[src/rtl/rgb_sbit2wrd_fifo.sv]
// WS2812b serial-bit to pixel-word assembler with status byte and FWFT output FIFO.
// Bits arrive MSB first; each full pixel or stream reset yields one queued word.
module rgb_sbit2wrd_fifo #(
  parameter int DATA_BITS  = 24,
  parameter int FIFO_DEPTH = 4,
  parameter int CNT_W      = 10
) (
  input  logic                          clk,
  input  logic                          rst,
  input  logic                          in_strobe,
  input  logic                          in_sbit_value,
  input  logic                          in_stream_reset,
  output logic [DATA_BITS+7:0]          out_word,
  output logic                          out_valid,
  input  logic                          out_ready,
  output logic [$clog2(FIFO_DEPTH):0]   fifo_level,
  output logic                          overflow,
  input  logic                          clr_overflow,
  output logic [CNT_W-1:0]              pixel_count
);

  localparam int PW = $clog2(DATA_BITS);
  localparam int AW = $clog2(FIFO_DEPTH);
  localparam int LW = AW + 1;
  localparam int WW = DATA_BITS + 8;
  localparam logic [PW-1:0]    PTR_TOP  = PW'(DATA_BITS - 1);
  localparam logic [LW-1:0]    LVL_FULL = LW'(FIFO_DEPTH);
  localparam logic [CNT_W-1:0] CNT_MAX  = '1;

  logic                 prev;
  logic                 ev;
  logic                 bit_ev;
  logic                 rst_ev;
  logic                 pixel_done;
  logic [PW-1:0]        bit_ptr;
  logic [DATA_BITS-1:0] asm_reg;
  logic [DATA_BITS-1:0] asm_bit;
  logic                 drop_pending;

  logic [WW-1:0]        mem [FIFO_DEPTH];
  logic [AW-1:0]        wr_ptr;
  logic [AW-1:0]        rd_ptr;
  logic [LW-1:0]        level;
  logic                 push;
  logic [WW-1:0]        push_word;
  logic [7:0]           status;
  logic                 pop;
  logic                 full;
  logic                 accept;
  logic                 drop;

  // Event detection and word formation
  always_comb begin
    ev         = in_strobe & ~prev;
    bit_ev     = ev & ~in_stream_reset;
    rst_ev     = ev & in_stream_reset;
    pixel_done = bit_ev & (bit_ptr == '0);

    asm_bit          = asm_reg;
    asm_bit[bit_ptr] = in_sbit_value;

    status    = 8'h00;
    push      = 1'b0;
    push_word = '0;
    if (pixel_done) begin
      status    = {1'b1, 1'b0, 1'b0, drop_pending, 4'b0000};
      push      = 1'b1;
      push_word = {status, asm_bit};
    end else if (rst_ev) begin
      status    = {1'b0, 1'b1, (bit_ptr != PTR_TOP), drop_pending, 4'b0000};
      push      = 1'b1;
      push_word = {status, asm_reg};
    end
  end

  // A full FIFO still takes a push when the head leaves at the same edge
  always_comb begin
    out_valid = (level != '0);
    pop       = out_valid & out_ready;
    full      = (level == LVL_FULL);
    accept    = push & (~full | pop);
    drop      = push & full & ~pop;
  end

  always_ff @(posedge clk or negedge rst) begin
    if (!rst) prev <= 1'b0;
    else      prev <= in_strobe;
  end

  always_ff @(posedge clk or negedge rst) begin
    if (!rst) begin
      bit_ptr     <= PTR_TOP;
      asm_reg     <= '0;
      pixel_count <= '0;
    end else if (rst_ev) begin
      bit_ptr     <= PTR_TOP;
      asm_reg     <= '0;
      pixel_count <= '0;
    end else if (bit_ev) begin
      if (bit_ptr == '0) begin
        bit_ptr <= PTR_TOP;
        asm_reg <= '0;
        if (pixel_count != CNT_MAX) pixel_count <= pixel_count + CNT_W'(1);
      end else begin
        bit_ptr <= bit_ptr - PW'(1);
        asm_reg <= asm_bit;
      end
    end
  end

  always_ff @(posedge clk or negedge rst) begin
    if (!rst) begin
      wr_ptr       <= '0;
      rd_ptr       <= '0;
      level        <= '0;
      drop_pending <= 1'b0;
      overflow     <= 1'b0;
    end else begin
      if (accept) wr_ptr <= wr_ptr + AW'(1);
      if (pop)    rd_ptr <= rd_ptr + AW'(1);
      if (accept && !pop)      level <= level + LW'(1);
      else if (!accept && pop) level <= level - LW'(1);

      if (drop)        drop_pending <= 1'b1;
      else if (accept) drop_pending <= 1'b0;

      // A new drop outranks a coincident clear
      if (drop)              overflow <= 1'b1;
      else if (clr_overflow) overflow <= 1'b0;
    end
  end

  always_ff @(posedge clk) begin
    if (accept) mem[wr_ptr] <= push_word;
  end

  always_comb begin
    out_word   = out_valid ? mem[rd_ptr] : '0;
    fifo_level = level;
  end

endmodule
[config.mk]
export PLATFORM = ihp-sg13g2
export DESIGN_NAME = rgb_sbit2wrd_fifo
export DESIGN_NICKNAME = d
export VERILOG_FILES = /design/src/rtl/rgb_sbit2wrd_fifo.sv
export SDC_FILE = /design/constraint.sdc
export NUM_CORES = 1
export LEC_CHECK = 0
export ABC_AREA = 1
export BUFFER_PORTS_ARGS = -buffer_cell sg13g2_buf_4
export CAP_MARGIN = 20
export CORE_MARGIN = 22
export CORE_UTILIZATION = 30
export DETAILED_ROUTE_END_ITERATION = 10
export SLEW_MARGIN = 20
export SYNTH_ARGS = -nofsm -noshare
export SYNTH_HDL_FRONTEND = slang
export SYNTH_SLANG_ARGS = --single-unit
[constraint.sdc]
create_clock -name clk -period 2.1 [get_ports clk]
set_clock_uncertainty 0.2 [all_clocks]
set_input_delay 0.21 -clock clk [delete_from_list [all_inputs] [get_ports clk]]
set_output_delay 0.21 -clock clk [all_outputs]
set_load 0.01 [all_outputs]
[ihp-sg13g2_excerpts/config.mk]
# Some lines of ihp-sg13g2/config.mk
# The design's config.mk overrides what is set with ?=.
export DONT_USE_CELLS += \
sg13g2_lgcp_1 \
sg13g2_sighold \
sg13g2_slgcp_1 \
sg13g2_dfrbp_2
export CORE_MARGIN ?= 17.5
export PLACE_DENSITY ?= 0.65
export MIN_ROUTING_LAYER    ?= Metal2
export MAX_ROUTING_LAYER    ?= Metal5
[ihp-sg13g2_excerpts/tech.lef]
# Some lines of ihp-sg13g2/lef/sg13g2_tech.lef
LAYER Metal2
  TYPE ROUTING ;
  DIRECTION VERTICAL ;
  PITCH 0.48 ;
  WIDTH 0.20 ;
END Metal2
LAYER Metal3
  TYPE ROUTING ;
  DIRECTION HORIZONTAL ;
  PITCH 0.42 ;
  WIDTH 0.20 ;
END Metal3
LAYER Metal4
  TYPE ROUTING ;
  DIRECTION VERTICAL ;
  PITCH 0.48 ;
  WIDTH 0.20 ;
END Metal4
LAYER Metal5
  TYPE ROUTING ;
  DIRECTION HORIZONTAL ;
  PITCH 0.42 ;
  WIDTH 0.20 ;
END Metal5
# Some lines of ihp-sg13g2/lef/sg13g2_stdcell.lef
SITE CoreSite
  CLASS CORE ;
  SIZE 0.48 BY 3.78 ;
END CoreSite
[ihp-sg13g2_excerpts/setRC.tcl]
# Some lines of ihp-sg13g2/setRC.tcl
# kohm/um and pF/um, for estimates until the routed wires are extracted.
set_layer_rc -layer Metal2 -resistance 2.53519E-03 -capacitance 1.69121E-04
set_layer_rc -layer Metal3 -resistance 1.54329E-03 -capacitance 1.82832E-04
set_layer_rc -layer Metal4 -resistance 6.31424E-04 -capacitance 1.66454E-04
set_layer_rc -layer Metal5 -resistance 6.84051E-04 -capacitance 8.57431E-05
set_wire_rc -signal -resistance 2.07259E-03 -capacitance 1.73072E-04
set_wire_rc -clock -resistance 2.48603E-03 -capacitance 1.44812E-04
[ihp-sg13g2_excerpts/cells.lib]
/* An excerpt, not the whole library; the values are those that the flow read. Cells: for some kinds
   of gate, the type with the most instances after synthesis of the first run. It also covers part
   of the worst setup path after synthesis of the first run. Delay tables are given for some arcs of
   that path, cut to the rows and columns near its slews and loads. Where several tables fit an
   arc's edges, the slowest sets its delay; tables that set no delay on this path are left out.
   Further tables are examples, with their first few index points only. Everything else is left out.
   */
/* ihp-sg13g2/lib/sg13g2_stdcell_typ_1p20V_25C.lib */
library (sg13g2_stdcell_typ_1p20V_25C) {
  delay_model : table_lookup;
  capacitive_load_unit (1,pf);
  leakage_power_unit : "1pW";
  time_unit : "1ns";
  voltage_unit : "1V";
  nom_temperature : 25;
  nom_voltage : 1.2;
  operating_conditions (sg13g2_stdcell_typ_1p20V_25C) {
    process : 1;
    temperature : 25;
    voltage : 1.2;
  }
  power_lut_template (POWER_7x7ds1) {
    variable_1 : input_transition_time;
    variable_2 : total_output_net_capacitance;
  }
  lu_table_template (TIMING_DELAY_7x7ds1) {
    variable_1 : input_net_transition;
    variable_2 : total_output_net_capacitance;
  }
  power_lut_template (passive_POWER_7x1ds1) {
    variable_1 : input_transition_time;
  }
  cell (sg13g2_a21oi_1) {
    area : 9.072;
    cell_leakage_power : 114.477;
    pin (Y) {
      direction : "output";
      function : "!((A1*A2)+B1)";
      max_capacitance : 0.3;
      timing () {
        related_pin : "B1";
        timing_sense : negative_unate;
        timing_type : combinational;
        when : "(A1 * !A2)";
        cell_rise (TIMING_DELAY_7x7ds1) {
          index_1 ("0.0186, 0.0966, 0.174");
          index_2 ("0.001, 0.0234");
          values ( \
            "0.0442518, 0.177882", \
            "0.0714742, 0.213119", \
            "0.0880628, 0.246723" \
          );
        }
      }
      internal_power () {
        related_pin : "B1";
        rise_power (POWER_7x7ds1) {
          index_1 ("0.0186, 0.0966");
          index_2 ("0.001, 0.0234");
          values ( \
            "0.00220478, 0.00264468", \
            "0.00214634, 0.00240001" \
          );
        }
      }
    }
    pin (A1) {
      direction : "input";
      capacitance : 0.00301392;
    }
    pin (A2) {
      direction : "input";
      capacitance : 0.00304949;
    }
    pin (B1) {
      direction : "input";
      capacitance : 0.00287829;
    }
  }
  cell (sg13g2_buf_8) {
    area : 23.5872;
    pin (X) {
      direction : "output";
      function : "A";
      max_capacitance : 2.4;
      timing () {
        related_pin : "A";
        timing_sense : positive_unate;
        timing_type : combinational;
        cell_rise (TIMING_DELAY_7x7ds1) {
          index_1 ("0.0186, 0.0966, 0.174");
          index_2 ("0.001, 0.1872, 0.312");
          values ( \
            "0.0558704, 0.128711, 0.172578", \
            "0.0936785, 0.167695, 0.211413", \
            "0.118276, 0.194256, 0.23788" \
          );
        }
      }
    }
    pin (A) {
      direction : "input";
      capacitance : 0.00856578;
    }
  }
  cell (sg13g2_dfrbpq_1) {
    area : 48.9888;
    cell_leakage_power : 510.516;
    pin (Q) {
      direction : "output";
      function : "IQ";
      max_capacitance : 0.3;
    }
    pin (CLK) {
      direction : "input";
      capacitance : 0.00276968;
      internal_power () {
        rise_power (passive_POWER_7x1ds1) {
          index_1 ("0.0186, 0.0966, 0.174");
          values ( \
            "0.0110468, 0.0106605, 0.0106869" \
          );
        }
      }
    }
    pin (D) {
      direction : "input";
      capacitance : 0.00141962;
    }
    pin (RESET_B) {
      direction : "input";
      capacitance : 0.00508666;
    }
    ff (IQ,IQN) {
      clear : "RESET_B'";
      clocked_on : "CLK";
      next_state : "D";
    }
  }
  cell (sg13g2_inv_1) {
    area : 5.4432;
    cell_leakage_power : 63.0032;
    pin (Y) {
      direction : "output";
      function : "!(A)";
      max_capacitance : 0.3;
    }
    pin (A) {
      direction : "input";
      capacitance : 0.00286745;
    }
  }
  cell (sg13g2_nand2_1) {
    area : 7.2576;
    cell_leakage_power : 81.2456;
    pin (Y) {
      direction : "output";
      function : "!(A*B)";
      max_capacitance : 0.3;
    }
    pin (A) {
      direction : "input";
      capacitance : 0.00288593;
    }
    pin (B) {
      direction : "input";
      capacitance : 0.00297812;
    }
  }
  cell (sg13g2_nand2_2) {
    area : 10.8864;
    pin (Y) {
      direction : "output";
      function : "!(A*B)";
      max_capacitance : 0.6;
      timing () {
        related_pin : "A";
        timing_sense : negative_unate;
        timing_type : combinational;
        cell_fall (TIMING_DELAY_7x7ds1) {
          index_1 ("0.0186, 0.0966, 0.174");
          index_2 ("0.001, 0.0468");
          values ( \
            "0.027759, 0.128487", \
            "0.0486642, 0.169885", \
            "0.0604594, 0.205843" \
          );
        }
      }
    }
    pin (A) {
      direction : "input";
      capacitance : 0.00559162;
    }
    pin (B) {
      direction : "input";
      capacitance : 0.00571313;
    }
  }
  cell (sg13g2_nor2_1) {
    area : 7.2576;
    cell_leakage_power : 82.9235;
    pin (Y) {
      direction : "output";
      function : "!(A+B)";
      max_capacitance : 0.3;
      timing () {
        related_pin : "B";
        timing_sense : negative_unate;
        timing_type : combinational;
        cell_fall (TIMING_DELAY_7x7ds1) {
          index_1 ("0.0186, 0.0966, 0.174");
          index_2 ("0.001, 0.0234, 0.039");
          values ( \
            "0.0219387, 0.0737406, 0.108211", \
            "0.0431965, 0.119781, 0.157191", \
            "0.0545436, 0.154157, 0.198188" \
          );
        }
      }
    }
    pin (A) {
      direction : "input";
      capacitance : 0.00304068;
    }
    pin (B) {
      direction : "input";
      capacitance : 0.00291906;
    }
  }
}
# The excerpt's cells in the synthesized netlist of the first run
# synth_cell_usage
cell,n,area_um2
a21oi_1,176,1596.7
dfrbpq_1,161,7887.2
nor2_1,118,856.4
nand2_1,92,667.7
inv_1,89,484.4
buf_8,26,613.3
nand2_2,3,32.7
types not in the excerpt (22),290,2751.5
all cells,955,14889.9

# Worst setup path after synthesis of the first run, arc by arc
# Ideal clock, no wire load.
# synth_launch
kind,input -> register
input_arrival_ns,0.2100
# synth_path_arcs
cell,pins,edge_in_out,in_slew_ns,load_cap_pF,cell_delay_ns,t_out_ns
nor2b_2,B_N -> Y,rise -> rise,0.0000,0.0087,0.0923,0.3023
buf_8,A -> X,rise -> rise,0.0550,0.0321,0.0858,0.3881
nand2_2,A -> Y,rise -> fall,0.0310,0.0166,0.0664,0.4545
nand2_1,B -> Y,fall -> rise,0.0622,0.0087,0.0662,0.5207
buf_8,A -> X,rise -> rise,0.0561,0.0329,0.0866,0.6073
nand2_2,A -> Y,rise -> fall,0.0314,0.0350,0.1085,0.7158
nor3_2,C -> Y,fall -> rise,0.1162,0.0087,0.1097,0.8255
buf_8,A -> X,rise -> rise,0.1041,0.0606,0.1198,0.9453
buf_8,A -> X,rise -> rise,0.0464,0.0299,0.0807,1.0260
nor2_1,B -> Y,rise -> fall,0.0295,0.0028,0.0294,1.0554
a21oi_1,B1 -> Y,fall -> rise,0.0228,0.0014,0.0482,1.1036
# synth_capture
arrival_time_ns,1.1036
required_time_ns,1.7756
setup_slack_ns,0.6720

==> impl_metrics.ini, run 1 <==
[pwr]
power_density_nw_per_um2 = 708
swShare = 0.251
p_int_mw = 9.52
pwr-share-comb = 0.257
total_power_mw = 12.7
seq_power_share = 0.486
pwr-share-clk = 0.257
cellLeakagePower_nw = 2020
switching_power_mw = 3.18
peakVddDrop_v = 0.00872

[floorplanning]
rows = 58
taps = 0
dieArea_um2 = 71200
num_io_pins = 54
fp.dieH_um = 267
start_util = 0.306
die_w_um = 267
coreArea_um2 = 48700

[finish]
fin_util = 0.368
post-route-cell-area_um2 = 17900
largest_reg_flops = 112
syn_to_final_growth_pct = 20.5
drive_gt1_frac = 0.112
n_antenna_cell = 0
nNetsFinal = 1220
final_cells = 1212

[sta]
fmax_mhz = 531
setup_violations = 0
max-slew-margin-rel = 0.834
drv_fanout = 1
fin_crit_sh = 0.896
rsz0062_at_grt = no
tightest_slew_ns = 0.416
whs_ns = 0.0207
tns_ns = 0
hold_violations = 0
drv_slew = 0
finalWorstSetupSlack_ns = 0.218
period_needed_ns = 1.88

[critical_path]
crit_slowest_cell = dfrbpq_1
crit_path_frequent_cell = buf_1
critical-path-max-stage-delay_ns = 0.21
crit_path_max_fanout = 8
r2r_slack_ns = 0.40
crit_path_start_kind = flop
crit_chain = buf_1, buf_1, buf_1, nand2b_1, nand3_1, a21oi_1, buf_4
crit_start = rd_ptr[0]
worstPathArrival_ns = 1.47
r2r_cells = 9
cp.required_ns = 1.69
r2r_end = mem[3][12]
cp-end-kind = output pin
rr_startpoint = fifo_level[1]
worstSetupEndpoint = out_word[4]
critPathKind = flop to output pin

[synth]
ys_seq_area_frac = 0.530
yosysMostFrequentCell = a21oi_1
synth_commonest_cells = 176 x a21oi_1, 161 x dfrbpq_1, 118 x nor2_1
ys_warn_count = 1
synth_seq_cells = 161
synth_flop_cell = dfrbpq_1
avgSynthCellArea_um2 = 15.6
syn_inst = 955
netlist_area_um2 = 14900
synth.distinct_cells = 29
synth_top_area_share = 0.530
yosys-top-cells-area = dfrbpq_1 53%, a21oi_1 11%, nor2_1 5.8%, o21ai_1 5.3%, nand2_1 4.5%
synth_area_leader_cell = dfrbpq_1

[global_route]
grt_pass1_wl_um = 45200
grt_max_degree = 17
antenna_found_initial = 0
grt_pass1_vias = 6925
gr-usage-all-layers = 0.0536
grt-ovfl-total = 0

[route]
wl_metal4_um = 951
via_count = 6924
drc = 0
routedWlPerCell_um = 23.6
wl_metal3_um = 11900
routed_wl_um = 28600
antenna_left = 0
wl_metal2_um = 15700
maxUsedRoutingLayer = Metal4
drt-pass1-iter-count = 4
initialDrtViolationCount = 312
viasPerCell = 5.71

[cts]
cts_tree = done
root_buffer = buf_8
cts.sinks = 161
clk_pin_slew_ns = 0.02
numCtsBuffers = 49
clock_latency_ns = 0.37
postCtsSetupBuffers = 0
htree_levels = 5
clockBufferDepth = 3

[place]
post_dp_cell_area_um2 = 16300
gp_congestion = 0.472
port_buffers = 49
dp.cells = 1157
dp_hpwl_um = 21600
dp_slack_ns = 0.319

[min_path]
worstHoldStart = in_sbit_value
hold_path.class = input pin to flop

[job]
maxCapViolCount = 0

[status]
violations = fanout limit
status = finished with violations
-- timing repair --
item,CTS,global route
hold endpoints to repair,13,0
endpoints found under the setup margin,0,16
resized for setup,0,4
hold buffers,5,0
-- cells in the final DEF (no fill, tap or decap), types with 3 or more instances in the layout --
| cell type | count |
|---|---|
| nor2b_1 | 4 |
| dfrbpq_1 | 161 |
| inv_2 | 8 |
| a22oi_1 | 24 |
| nand2_1 | 92 |
| tiehi | 112 |
| nor3_1 | 9 |
| tielo | 4 |
| dlygate4sd3_1 | 5 |
| xnor2_1 | 6 |
| buf_8 | 36 |
| buf_2 | 9 |
| nor2b_2 | 3 |
| nor2_1 | 118 |
| nand3_1 | 37 |
| nand4_1 | 3 |
| buf_1 | 91 |
| buf_4 | 50 |
| a21oi_1 | 176 |
| nand2b_1 | 53 |
| nand2_2 | 3 |
| a21o_1 | 3 |
| o21ai_1 | 87 |
| nor3_2 | 5 |
| inv_1 | 87 |
| buf_16 | 16 |
| nor2_2 | 4 |
-- cell families after synthesis --
family	count (synthesis)	share of synthesized area
AO/OA/AOI/OAI	293	0.183
buffers and inverters	159	0.0964
XOR/XNOR	7	0.00682
multiplexers	2	0.00244
AND/OR/NAND/NOR	331	0.180
other	2	0.000975
flip-flops	161	0.530
-- area by class of cell --
cell class	instances	area (µm²)
tie	116	842
multi-input combinational	633	5550
clock buffer	49	1500
inverter	94	526
fill	3101	30800
timing repair buffer	158	1620
clock inverter	1	5.44
sequential	161	7890
-- power groups by stage --
stage               clock network (mW)  logic (mW)  registers (mW)
floorplan                            0        1.98            6.06
global placement                     0        3.21            6.19
detailed placement                   0        3.27            6.21
CTS                               3.31        3.32            6.18
global route                      3.44        3.69            6.27
finish                            3.27        3.26            6.17
-- worst max-delay path: cells and delay by family (launching register included) --
kind / cells / cell delay [ns]
AND/OR/NAND/NOR: 2 / 0.15
flip-flops: 1 / 0.21
buffers and inverters: 4 / 0.65
AO/OA/AOI/OAI: 1 / 0.09
-- layer usage --
metal,GRT usage,up-vias
Metal4,0.00217,0
Metal2,0.138,3095
Metal1,-,3678
Metal3,0.0805,151
Metal5,0,-
-- worst min-delay path by stage --
stage          depth (start not counted)          to
2_1_floorplan                          0        prev
3_3_place_gp                           1  asm_reg[0]
3_5_place_dp                           1  asm_reg[0]
4_1_cts                                3   mem[2][0]
5_1_grt                                3   mem[1][0]
6_report                               3   mem[1][0]
(Power assumes the default switching activity.)
==> run 2: changes to the inputs <==
==> constraint.sdc (replaced) <==
create_clock -name clk -period 2.3 [get_ports clk]
set_clock_uncertainty 0.2 [all_clocks]
set_input_delay 0.23 -clock clk [delete_from_list [all_inputs] [get_ports clk]]
set_output_delay 0.23 -clock clk [all_outputs]
set_load 0.01 [all_outputs]
==> run 2 against run 1 <==
The run still ends with fanout limit unresolved. Sequential share of layout area hardly changed. Register-to-register slack better by 0.04 ns. Final cell count is 0.33% lower. Clock power is 8.3% lower. Die area stayed put. Combinational power is 8.9% lower. Sequential cell count stayed put. Global-route usage hardly changed. Final area hardly changed. Worst setup slack better by 0.056 ns. Via count is 0.20% higher. Critical path type unchanged.
==> impl_metrics.ini, run 2 (synthesized netlist as in run 1, its figures left out) <==
[sta]
tightest_slew_ns = 0.417
whs_ns = 0.0451
period_needed_ns = 2.03
fin_crit_sh = 0.881
fmax_mhz = 494
drv_fanout = 1
drv_slew = 0
hold_violations = 0
tns_ns = 0
max-slew-margin-rel = 0.834
rsz0062_at_grt = no
finalWorstSetupSlack_ns = 0.274
setup_violations = 0

[critical_path]
critPathKind = flop to output pin
crit_start = rd_ptr[0]
rr_startpoint = bit_ptr[2]
cp.required_ns = 1.87
cp-end-kind = output pin
crit_path_start_kind = flop
crit_path_max_fanout = 8
worstPathArrival_ns = 1.60

[global_route]
grt_pass1_wl_um = 45100
grt-ovfl-total = 0
antenna_found_initial = 0
grt_pass1_vias = 7027
grt_max_degree = 17
gr-usage-all-layers = 0.0534

[place]
gp_congestion = 0.472
dp_hpwl_um = 21300
port_buffers = 49
dp.cells = 1153
post_dp_cell_area_um2 = 16400
dp_slack_ns = 0.307

[route]
routedWlPerCell_um = 23.5
routed_wl_um = 28300
drc = 0
via_count = 6938
initialDrtViolationCount = 317
drt-pass1-iter-count = 4
antenna_left = 0
viasPerCell = 5.74

[floorplanning]
dieArea_um2 = 71200
num_io_pins = 54
fp.dieH_um = 267
taps = 0
rows = 58
coreArea_um2 = 48700
start_util = 0.306
die_w_um = 267

[finish]
final_cells = 1208
drive_gt1_frac = 0.109
mostFrequentLayoutCells = 176 x a21oi_1, 161 x dfrbpq_1, 118 x nor2_1, 112 x tiehi, 92 x nand2_1
fin_util = 0.368
largest_reg_flops = 112
post-route-cell-area_um2 = 18000
syn_to_final_growth_pct = 20.6
nNetsFinal = 1216
layout_commonest_cell = a21oi_1
n_antenna_cell = 0

[cts]
root_buffer = buf_8
clock_latency_ns = 0.37
clockBufferDepth = 3
cts.sinks = 161
htree_levels = 5
post_cts_resized = 0
cts_tree = done
cts_hold_buf = 5
clk_pin_slew_ns = 0.03
numCtsBuffers = 49
postCtsSetupBuffers = 0

[min_path]
hold_path.class = input pin to flop
worstHoldStart = in_sbit_value

[job]
maxCapViolCount = 0

[pwr]
power_density_nw_per_um2 = 645
total_power_mw = 11.6
cellLeakagePower_nw = 2030
peakVddDrop_v = 0.00972

[status]
status = finished with violations
violations = fanout limit
[run 2: final timing paths]
check / to / slack (ns) / cells past startpoint
setup / recovery: out_word[23] / 0.27 / 8
hold / removal: mem[3][0] / 0.05 / 3
setup reg to reg: mem[2][17] / 0.44 / 9
hold reg to reg: asm_reg[0] / 0.07 / 1
max in group asynchronous: rd_ptr[0] / 1.11 / 4
min in group asynchronous: pixel_count[0] / 0.22 / 2
[run 2: layout make-up]
class / count / area, µm²
fill: 3078 / 30800
inverter: 94 / 521
tie: 116 / 842
multi-input combinational: 633 / 5550
timing repair buffer: 154 / 1640
clock inverter: 1 / 5.44
sequential: 161 / 7890
clock buffer: 49 / 1500
[run 2: worst max-delay path, stage by stage, from the launching register on]
cell,delay [ns]
dfrbpq_1,0.24
inv_1,0.18
buf_2,0.17
buf_1,0.12
buf_1,0.13
a21oi_1,0.09
o21ai_1,0.06
a21oi_1,0.09
buf_4,0.12
[run 2: metal layers]
layer	track usage	share of wire	up-vias	wire (µm)
Metal2	0.137	0.55	3156	15600
Metal3	0.0819	0.43	117	12100
Metal1	-	-	3665	-
Metal4	0.000543	0.022	0	622
Metal5	0	0	-	0
[run 2: power breakdown]
| group | internal [mW] | switching, mW |
|---|---|---|
| Clock | 2.06 | 0.933 |
| Sequential | 5.24 | 0.378 |
| Combinational | 1.39 | 1.58 |
